**config.mk**
```make
export PLATFORM = ihp-sg13g2
export DESIGN_NAME = actor_responder
export DESIGN_NICKNAME = d
export VERILOG_FILES = /design/src/rtl/actor_responder_pkg.sv /design/src/rtl/actor_responder.sv
export SDC_FILE = /design/constraint.sdc
export NUM_CORES = 1
export LEC_CHECK = 0
export ABC_AREA = 0
export BUFFER_PORTS_ARGS = -buffer_cell sg13g2_buf_2
export CAP_MARGIN = 40
export CORE_MARGIN = 18
export CORE_UTILIZATION = 28
export CTS_CLUSTER_SIZE = 5
export DETAILED_ROUTE_END_ITERATION = 7
export GPL_ROUTABILITY_DRIVEN = 0
export GPL_TIMING_DRIVEN = 1
export PLACE_DENSITY = 0.65
export RECOVER_POWER = 50
export SYNTH_ARGS = -nofsm -noshare
export SYNTH_HDL_FRONTEND = slang
export SYNTH_SLANG_ARGS = --single-unit
```
**constraint.sdc**
```tcl
create_clock -name ap_clk -period 1.1 [get_ports ap_clk]
set_input_delay 0.275 -clock ap_clk [delete_from_list [all_inputs] [get_ports ap_clk]]
set_output_delay 0.275 -clock ap_clk [all_outputs]
set_load 0.1 [all_outputs]
```
**src/rtl/actor_responder_pkg.sv**
```systemverilog
// Shared trigger types: invocation result codes and the responder state encoding.
package actor_responder_pkg;

   localparam logic [31:0] EXECUTED    = 32'h0000_0001;
   localparam logic [31:0] WAIT_INPUT  = 32'h0000_0002;
   localparam logic [31:0] WAIT_OUTPUT = 32'h0000_0003;

   typedef enum logic [1:0] {
      RSP_IDLE = 2'd0,
      RSP_XFER = 2'd1,
      RSP_DONE = 2'd2
   } responder_state_t;

endpackage

```
**src/rtl/actor_responder.sv**
```systemverilog
// Trigger-protocol responder: per ap_start, moves up to MAX_BURST tokens input->output, then reports a result code.
// Optional ACTOR_RESPONDER_STATS_EN adds a saturating tokens_total output.
module actor_responder
   import actor_responder_pkg::*;
#(
   parameter int unsigned DATA_WIDTH = 32,
   parameter int unsigned MAX_BURST  = 16,
   parameter int unsigned CNT_W      = $clog2(MAX_BURST + 1)
) (
   input  logic                  ap_clk,
   input  logic                  ap_rst,
   input  logic                  ap_start,
   output logic                  ap_done,
   output logic                  ap_ready,
   output logic                  ap_idle,
   output logic [31:0]           ap_return,
   input  logic [DATA_WIDTH-1:0] in_dout,
   input  logic                  in_empty_n,
   output logic                  in_read,
   output logic [DATA_WIDTH-1:0] out_din,
   input  logic                  out_full_n,
   output logic                  out_write,
   output logic                  launch_predicate
`ifdef ACTOR_RESPONDER_STATS_EN
   ,
   output logic [31:0]           tokens_total
`endif
);

   responder_state_t state_q, state_d;
   logic [CNT_W-1:0] cnt_q, cnt_d;
   logic [31:0]      ret_q, ret_d;
   logic             move;

   assign launch_predicate = in_empty_n & out_full_n;

   always_comb begin
      state_d = state_q;
      cnt_d   = cnt_q;
      ret_d   = ret_q;
      move    = 1'b0;
      unique case (state_q)
         RSP_IDLE: begin
            if (ap_start) begin
               state_d = RSP_XFER;
               cnt_d   = '0;
            end
         end
         RSP_XFER: begin
            if (launch_predicate) begin
               move  = 1'b1;
               cnt_d = cnt_q + CNT_W'(1);
               if (cnt_q == CNT_W'(MAX_BURST - 1)) begin
                  state_d = RSP_DONE;
                  ret_d   = EXECUTED;
               end
            end else begin
               state_d = RSP_DONE;
               // Input starvation takes precedence when both sides block.
               if (cnt_q != '0) begin
                  ret_d = EXECUTED;
               end else if (!in_empty_n) begin
                  ret_d = WAIT_INPUT;
               end else begin
                  ret_d = WAIT_OUTPUT;
               end
            end
         end
         RSP_DONE: state_d = RSP_IDLE;
         default:  state_d = RSP_IDLE;
      endcase
   end

   always_ff @(posedge ap_clk) begin
      if (ap_rst) begin
         state_q <= RSP_IDLE;
         cnt_q   <= '0;
         ret_q   <= '0;
      end else begin
         state_q <= state_d;
         cnt_q   <= cnt_d;
         ret_q   <= ret_d;
      end
   end

   // Reset suppresses the pop in the very cycle it is asserted, so an aborted burst moves nothing more.
   assign in_read   = move & ~ap_rst;
   assign out_write = move & ~ap_rst;
   assign out_din   = in_dout;

   assign ap_done   = (state_q == RSP_DONE);
   assign ap_ready  = ap_done;
   assign ap_idle   = (state_q == RSP_IDLE);
   assign ap_return = ret_q;

`ifdef ACTOR_RESPONDER_STATS_EN
   logic [31:0] total_q, total_d;

   always_comb begin
      total_d = total_q;
      if (out_write && (total_q != '1)) begin
         total_d = total_q + 32'd1;
      end
   end

   always_ff @(posedge ap_clk) begin
      if (ap_rst) begin
         total_q <= '0;
      end else begin
         total_q <= total_d;
      end
   end

   assign tokens_total = total_q;
`endif

endmodule

```
==> results of run 1 <==
[worst paths after layout]
check,from,to,slack (ps),cells after the start
setup / recovery,state_q[0]$_SDFFE_PP0P_,in_read,30,5
hold / removal,ap_rst,cnt_q[3]$_SDFFE_PP0P_,260,2
setup reg to reg,cnt_q[1]$_SDFFE_PP0P_,ap_return[0]$_SDFFE_PP0P_,100,4
hold reg to reg,ap_return[0]$_SDFFE_PP0P_,ap_return[0]$_SDFFE_PP0P_,330,2
[timing repair]
item	4_1_cts	5_1_grt
endpoints found under the setup margin	2	2
setup buffers	1	2
pin swaps	1	0
resized for setup	1	0
[Yosys cell counts, types with 2 or more instances]
cell / instances
a21oi_1: 4
and2_1: 3
buf_1: 64
dfrbpq_1: 9
inv_1: 3
nand2_1: 3
nand4_1: 2
nor2_1: 7
nor2b_1: 3
nor3_1: 2
o21ai_1: 6
or3_1: 2
[power groups by stage]
stage / combinational, mW / clock (mW) / sequential [mW]
global route: 0.338 / 0.203 / 0.460
finish: 0.324 / 0.180 / 0.460
floorplan: 0.517 / 0 / 0.482
global placement: 0.316 / 0 / 0.464
detailed placement: 0.317 / 0 / 0.465
CTS: 0.318 / 0.186 / 0.460
[per-stage QoR]
step	hold WS, ps	power [mW]	cells	worst slack (ps)
6_report	259	0.964	119	32.1
5_1_grt	256	1.00	119	-29.3
4_1_cts	254	0.965	117	13.1
3_5_place_dp	325	0.781	112	-20.9
3_3_place_gp	296	0.780	112	-9.04
2_1_floorplan	302	1.00	160	-316
[routing by layer]
metal,vias to the layer above,share of wire (%)
Metal1,292,-
Metal2,236,58
Metal3,14,41
Metal4,0,1.8
Metal5,-,0
[sequential cells by signal, summed over array words and instances (netlist names)]
| register | cells |
|---|---|
| ap_return | 2 |
| cnt_q | 5 |
| state_q | 2 |
[cell families after synthesis]
kind of cell    count (synthesis)  share of synthesized area (%)
buf+inv                        69                           36.3
other cells                     2                           1.06
compound gates                 13                           9.40
simple gates                   30                           21.1
flops                           9                           32.2
[critical path: stages (launching register included)]
cell and delay [ps]:
dfrbpq_2 200, nor2b_2 120, nand2_2 60, nor2_2 70
buf_8 90, buf_16 80
[cell type report]
type / count / area share [%]
multi-input cells: 43 / 28.5
clock buffers: 3 / 2.88
repair buffers: 20 / 17.9
inverters: 4 / 2.28
tie cells: 39 / 18.7
flip-flops and latches: 9 / 29.4
clock inverters: 1 / 0.360
==> flow_summary_export.csv, run 1 <==
group,metric,value,unit
routing,antenna_left,0,
grt,grt_max_degree,9,
grt,metal3_usage,4.81,%
routing,route.metal4.wl,46,um
power_and_ir_drop,clock_power_share,18.7,%
logic_synthesis,synth_top_area_cell,"buf_1",
worst_hold_path,holdCritPathClass,"in2reg",
timing,drv_slew,0,
logic_synthesis,yosys_warnings,1,
grt,grt.metal2_usage,9.11,%
clocking,cts_sinks,9,
timing,totalNegativeSetupSlack,0,ps
floorplanning,die_w,106,um
clocking,hold_buffers,0,
final_layout,final_util,32.0,%
floorplanning,ios,107,
routing,dr_wl_metal3,1010,um
power_and_ir_drop,pwr-share-comb,33.6,%
routing,wl_metal2,1440,um
power_and_ir_drop,p_per_area,637,mW/mm^2
timing,slew_headroom,91.4,%
grt,antenna_found_initial,0,
logic_synthesis,ys_types,27,
clocking,insertion_delay,170,ps
grt,top_usage_layer,"Metal2",
clocking,clk_pin_slew,40,ps
timing,drv_fanout,0,
grt,grt_pass1_vias,574,
power_and_ir_drop,p_leak,206,nW
timing,finalHoldViolations,0,
floorplanning,fp.dieArea,0.0112,sq mm
grt,grt_overflow,0,
routing,routed_wl,2490,um
setup_path,crit_path_max_fanout,4,
timing,worstMarginPinSlew,216,ps
clocking,cts_tree,"done",
placement,dpl_cell_area,0.00142,sq mm
setup_path,arrival,790,ps
timing,finalClockSkew,1.28,ps
floorplanning,initial_core_util,28.9,%
final_layout,regArea,445,sq um
final_layout,design_area,0.00151,sq mm
logic_synthesis,ys.flop_type,"dfrbpq_1",
timing,fmax,936,MHz
final_layout,final_layout_size_suffix_gt1_share,22.7,%
logic_synthesis,synth_seq_area_share,32.2,%
logic_synthesis,netlist_area,0.00137,sq mm
final_layout,nets,157,
power_and_ir_drop,p_switching,0.367,mW
timing,fin_crit_sh,97.1,%
setup_path,end_kind,"output port",
routing,first_iter_violations,23,
power_and_ir_drop,switching_share,38.1,%
final_layout,layout_common_cells,"30 x tielo, 9 x tiehi, 9 x buf_2",
routing,first_pass_iters,4,
routing,wire_per_inst,21.0,um
final_layout,final_common_cell,"tielo",
logic_synthesis,ys_ff_latch,9,
clocking,cts_buffers,3,
placement,port_buffers,12,
grt,grt_usage,3.36,%
timing,period_needed,1070,ps
setup_path,worst_setup_path_start_kind,"flop",
setup_path,path_class,"reg2out",
clocking,cts_buffer_depth,2,
final_layout,fill_cells,328,
status,run_status,"complete, no violations",
floorplanning,taps,0,
logic_synthesis,yosys-top-cells-area,"buf_1 34%, dfrbpq_1 32%, o21ai_1 4.0%, nor2_1 3.7%, a21oi_1 2.6%",
grt,grt.metal4_usage,0.0880,%
power_and_ir_drop,intPower,0.597,mW
logic_synthesis,synth_top_area_share,33.9,%
timing,finalSetupViolations,0,
timing,grt_setup_unrepaired,"true",
final_layout,syn_to_final_growth,10.5,%
floorplanning,core_area,0.00474,sq mm
floorplanning,die_h,106,um
grt,grt_pass1_wl,3910,um
setup_path,crit_required,820,ps
logic_synthesis,syn_avg_cell_area,11.1,sq um
logic_synthesis,syn-instance-count,123,
flow_run,drv_cap,0,
routing,vias,542,
final_layout,multi_input_area,432,sq um
final_layout,antenna_cells,0,
routing,drc,0,
power_and_ir_drop,ir_drop,0.00227,V
clocking,cts-root-buf,"buf_4",
floorplanning,num_rows,18,
placement,dp_hpwl,2130,um
clocking,htree_num_levels,1,
power_and_ir_drop,p_seq_share,47.7,%
routing,viasPerCell,4.55,
Power figures use the tool's default switching activity.
==> run 2: changes to the inputs <==
--- a/config.mk
+++ b/config.mk
@@ -10,10 +10,12 @@
 export CAP_MARGIN = 40
 export CORE_MARGIN = 18
 export CORE_UTILIZATION = 28
+export CTS_CLUSTER_DIAMETER = 60
 export CTS_CLUSTER_SIZE = 5
 export DETAILED_ROUTE_END_ITERATION = 7
 export GPL_ROUTABILITY_DRIVEN = 0
 export GPL_TIMING_DRIVEN = 1
+export MAX_ROUTING_LAYER = Metal4
 export PLACE_DENSITY = 0.65
 export RECOVER_POWER = 50
 export SYNTH_ARGS = -nofsm -noshare
==> flow_summary_export.csv, run 2 (same netlist as run 1, synthesis figures left out) <==
group,metric,value,unit
status,run_status,"complete, no violations",
power_and_ir_drop,p_per_area,637,mW/mm^2
routing,routed_wl,2490,um
routing,wire_per_inst,20.9,um
setup_path,crit_path_max_fanout,4,
timing,worstMarginPinSlew,216,ps
floorplanning,taps,0,
timing,fmax,937,MHz
setup_path,arrival,790,ps
routing,first_iter_violations,23,
grt,metal3_usage,4.81,%
grt,grt_max_degree,9,
clocking,insertion_delay,170,ps
grt,grt.metal2_usage,9.11,%
placement,port_buffers,12,
routing,antenna_left,0,
setup_path,path_class,"reg2out",
placement,dp_hpwl,2130,um
placement,placed_cells,112,
timing,postLayoutSetupSlackWorst,32.2,ps
timing,finalClockSkew,1.28,ps
timing,totalNegativeSetupSlack,0,ps
power_and_ir_drop,switching_share,38.0,%
routing,vias,540,
timing,fin_crit_sh,97.1,%
grt,antenna_found_initial,0,
final_layout,final_cell_count_no_fill,119,
final_layout,syn_to_final_growth,10.5,%
floorplanning,die_w,106,um
timing,slew_headroom,91.4,%
final_layout,final_layout_size_suffix_gt1_share,22.7,%
power_and_ir_drop,pwr-share-comb,33.6,%
power_and_ir_drop,ir_drop,0.00227,V
clocking,cts_buffer_depth,2,
clocking,clk_pin_slew,40,ps
timing,finalHoldViolations,0,
grt,grt_pass1_wl,3920,um
timing,finalSetupViolations,0,
clocking,cts_sinks,9,
grt,grt_overflow,0,
setup_path,crit_required,820,ps
final_layout,design_area,0.00151,sq mm
final_layout,regArea,445,sq um
clocking,cts-root-buf,"buf_4",
floorplanning,ios,107,
grt,grt.metal4_usage,0.0880,%
final_layout,layout_common_cells,"30 x tielo, 9 x tiehi, 9 x buf_2",
routing,viasPerCell,4.54,
routing,drc,0,
floorplanning,fp.dieArea,0.0112,sq mm
final_layout,antenna_cells,0,
worst_hold_path,holdCritPathClass,"in2reg",
timing,drv_fanout,0,
timing,drv_slew,0,
timing,period_needed,1070,ps
grt,grt_pass1_vias,581,
floorplanning,num_rows,18,
final_layout,top_register,"cnt_q",
grt,top_usage_layer,"Metal2",
floorplanning,core_area,0.00474,sq mm
power_and_ir_drop,p_switching,0.367,mW
power_and_ir_drop,p_seq_share,47.7,%
power_and_ir_drop,intPower,0.597,mW
clocking,cts_tree,"done",
power_and_ir_drop,p_leak,206,nW
final_layout,nets,157,
final_layout,fill_cells,328,
final_layout,largest_register_ffs,5,
placement,dpl_cell_area,0.00142,sq mm
timing,grt_setup_unrepaired,"true",
flow_run,drv_cap,0,
final_layout,final_common_cell,"tielo",
floorplanning,die_h,106,um
power_and_ir_drop,clock_power_share,18.7,%
routing,first_pass_iters,4,
clocking,cts_buffers,3,
clocking,htree_num_levels,1,
placement,post-place-ws,-20.9,ps
final_layout,multi_input_area,432,sq um
grt,grt_usage,4.69,%
setup_path,end_kind,"output port",
setup_path,worst_setup_path_start_kind,"flop",
floorplanning,initial_core_util,28.9,%
-- run 2: cell counts in the layout (fill, tap and decap cells not counted) --
Identical to the previous run, type by type.
-- run 2: through the flow --
step           hold WS [ps]  utilization (%)  power, mW
5_1_grt                 256             32.0       1.00
3_3_place_gp            296             30.1      0.780
3_5_place_dp            325             30.1      0.781
6_report                259             32.0      0.964
2_1_floorplan           302                -       1.00
4_1_cts                 254             31.6      0.965
-- run 2: critical path, stage by stage, from the launching register on --
cell	delay, ps
dfrbpq_2	200
nor2b_2	120
nand2_2	60
nor2_2	70
buf_8	90
buf_16	80
-- run 2: power groups by stage --
stage	registers [mW]	logic (mW)	clock network, mW
floorplan	0.482	0.517	0
global placement	0.464	0.316	0
detailed placement	0.465	0.317	0
CTS	0.460	0.318	0.186
global route	0.460	0.338	0.203
finish	0.460	0.324	0.180
-- run 2: final cells by class --
type / instances / share of cell area (%)
inverters: 4 / 2.28
clock buffers: 3 / 2.88
clock inverters: 1 / 0.360
multi-input cells: 43 / 28.5
repair buffers: 20 / 17.9
tie cells: 39 / 18.7
flip-flops and latches: 9 / 29.4
-- run 2: worst paths after layout --
check                                                from  cells past startpoint  slack, ps                   endpoint
worst min register to register  ap_return[0]$_SDFFE_PP0P_                      2        330  ap_return[0]$_SDFFE_PP0P_
worst max-delay path              state_q[0]$_SDFFE_PP0P_                      5         30                    in_read
worst min-delay path                               ap_rst                      2        260      cnt_q[3]$_SDFFE_PP0P_
worst max register to register      cnt_q[1]$_SDFFE_PP0P_                      4        100  ap_return[0]$_SDFFE_PP0P_
-- run 2: metal layers --
metal | wire length, um | vias to the layer above | part of all wire (%)
Metal1 | - | 292 | -
Metal2 | 1440 | 236 | 58
Metal3 | 1010 | 12 | 41
Metal4 | 39 | 0 | 1.6
Metal5 | 0 | - | 0
-- run 2: timing repair --
| action | CTS | global route |
|---|---|---|
| pin swaps | 1 | 0 |
| resized for setup | 1 | 0 |
| setup buffers | 1 | 2 |
| hold buffers | 0 | 0 |
| setup endpoints to repair | 2 | 2 |
==> run 3: changes to the inputs <==
==> constraint.sdc (replaced) <==
create_clock -name ap_clk -period 1.4 [get_ports ap_clk]
set_input_delay 0.35 -clock ap_clk [delete_from_list [all_inputs] [get_ports ap_clk]]
set_output_delay 0.35 -clock ap_clk [all_outputs]
set_load 0.1 [all_outputs]
==> flow_summary_export.csv, run 3 (same netlist as run 1, synthesis figures left out) <==
group,metric,value,unit
clocking,cts-root-buf,"buf_4",
routing,first_pass_iters,4,
timing,drv_slew,0,
clocking,hold_buffers,0,
final_layout,final_layout_size_suffix_gt1_share,20.2,%
setup_path,crit_required,1050,ps
clocking,htree_num_levels,1,
routing,route.metal4.wl,97,um
clocking,clk_pin_slew,40,ps
final_layout,syn_to_final_growth,-0.000146,%
routing,highest_layer,"Metal4",
routing,first_iter_violations,46,
final_layout,final_common_cell,"tielo",
grt,grt_max_degree,9,
floorplanning,core_area,0.00474,sq mm
clocking,cts_tree,"done",
floorplanning,num_rows,18,
routing,dr_wl_metal3,1030,um
setup_path,path_class,"reg2out",
clocking,cts_sinks,9,
placement,port_buffers,12,
timing,holdWs,310,ps
clocking,cts_buffers,3,
placement,post-place-ws,94.1,ps
floorplanning,die_h,106,um
routing,viasPerCell,4.72,
final_layout,layout_common_cells,"30 x tielo, 10 x buf_2, 9 x dfrbpq_1, 9 x tiehi",
timing,period_needed,1280,ps
setup_path,arrival,930,ps
setup_path,rrSetupSlack,390,ps
grt,antenna_found_initial,0,
setup_path,worst-r2r-cell-count,4,
timing,grt_setup_unrepaired,"false",
routing,antenna_left,0,
floorplanning,taps,0,
setup_path,crit_buf_inv,1,
timing,worstMarginPinSlew,222,ps
floorplanning,die_w,106,um
status,run_status,"complete, no violations",
routing,drc,0,
grt,grt_overflow,0,
timing,slew_headroom,91.2,%
setup_path,r2r_end,"ap_return[0]$_SDFFE_PP0P_",
grt,grt_usage,4.33,%
floorplanning,ios,107,
setup_path,end_kind,"output port",
timing,finalHoldViolations,0,
clocking,insertion_delay,170,ps
routing,wire_per_inst,21.8,um
setup_path,critPathSlowestCell,"dfrbpq_1",
power_and_ir_drop,p_per_area,545,mW/mm^2
timing,finalClockSkew,1.30,ps
setup_path,critPathLaunch,"state_q[0]$_SDFFE_PP0P_",
routing,vias,538,
timing,postLayoutSetupSlackWorst,117,ps
clocking,cts_buffer_depth,2,
final_layout,largest_register_ffs,5,
setup_path,cp-endpoint,"out_write",
timing,finalSetupViolations,0,
setup_path,worstReg2RegStart,"cnt_q[0]$_SDFFE_PP0P_",
flow_run,drv_cap,0,
setup_path,crit_path_max_fanout,6,
floorplanning,initial_core_util,28.9,%
power_and_ir_drop,p_leak,211,nW
timing,fmax,780,MHz
power_and_ir_drop,ir_drop,0.00413,V
timing,fin_crit_sh,91.6,%
setup_path,cp_top_family,"simple AND/OR/NAND/NOR gates",
grt,grt_pass1_vias,501,
setup_path,worst_setup_path_start_kind,"flop",
final_layout,antenna_cells,0,
floorplanning,fp.dieArea,0.0112,sq mm
timing,drv_fanout,0,
grt,grt_pass1_wl,3560,um
worst_hold_path,holdCritPathClass,"reg2reg",
routing,routed_wl,2490,um
setup_path,worstPathCellList,"nor2b_2 -> nand2_2 -> nor2_2 -> buf_4",
final_layout,top_register,"cnt_q",
setup_path,critPathMaxStageDelay,210,ps
setup_path,crit_cells,4,
placement,dp_hpwl,2110,um
final_layout,nets,152,
timing,totalNegativeSetupSlack,0,ps
routing,wl_metal2,1360,um
## run 3: changes by cell type in the layout (fill, tap and decap cells not counted)
cell	previous run	this run
buf_16	2	0
nor2_2	3	2
buf_4	3	5
nor2_1	5	6
dfrbpq_2	2	0
buf_2	9	10
inv_4	0	1
buf_1	7	3
inv_8	1	0
buf_8	2	0
dfrbpq_1	7	9
## run 3: timing repair
action | in CTS | in global routing
setup buffers | 0 | 2
setup endpoints to repair | 0 | 2
resized for setup | 0 | 2
## run 3: metal layers
| metal | track usage, % | up-vias |
|---|---|---|
| Metal2 | 8.58 | 241 |
| Metal5 | - | - |
| Metal4 | 0.0880 | 0 |
| Metal1 | - | 282 |
| Metal3 | 4.32 | 15 |
## run 3: tightest hold or removal path: cells and delay by family, from the launching register on
kind / cells / cell delay [ps]
buf+inv: 1 / 30
flops: 1 / 180
compound gates: 1 / 60
## run 3: final cells by class
class	count	area, sq um
fill	336	3370
tie	39	283
clock inverter	1	5.44
clock buffer	3	43.5
sequential	9	441
inverter	4	27.2
multi-input combinational	43	428
timing repair buffer	15	142
## run 3: where the power goes
group	internal [mW]	switching (mW)
Clock	0.0807	0.0595
Sequential	0.357	0.00381
Combinational	0.0230	0.222
## run 3: worst min path at each step
stage	start	end	slack, ps	cells past startpoint
after floorplan	cnt_q[3]$_SDFFE_PP0P_	cnt_q[3]$_SDFFE_PP0P_	300	2
after global placement	ap_return[0]$_SDFFE_PP0P_	ap_return[0]$_SDFFE_PP0P_	290	2
after detailed placement	ap_return[0]$_SDFFE_PP0P_	ap_return[0]$_SDFFE_PP0P_	300	2
after CTS	ap_return[0]$_SDFFE_PP0P_	ap_return[0]$_SDFFE_PP0P_	320	2
after global routing	ap_return[0]$_SDFFE_PP0P_	ap_return[0]$_SDFFE_PP0P_	330	2
final	ap_return[0]$_SDFFE_PP0P_	ap_return[0]$_SDFFE_PP0P_	310	2
## run 3: per-stage QoR
step | total power [mW] | instance area (sq um) | util (%) | std cells
global placement | 0.603 | 1300 | 27.4 | 108
finish | 0.747 | 1370 | 28.9 | 114
global route | 0.773 | 1370 | 28.9 | 114
CTS | 0.747 | 1340 | 28.4 | 112
floorplan | 0.782 | 1670 | - | 160
detailed placement | 0.604 | 1300 | 27.4 | 108
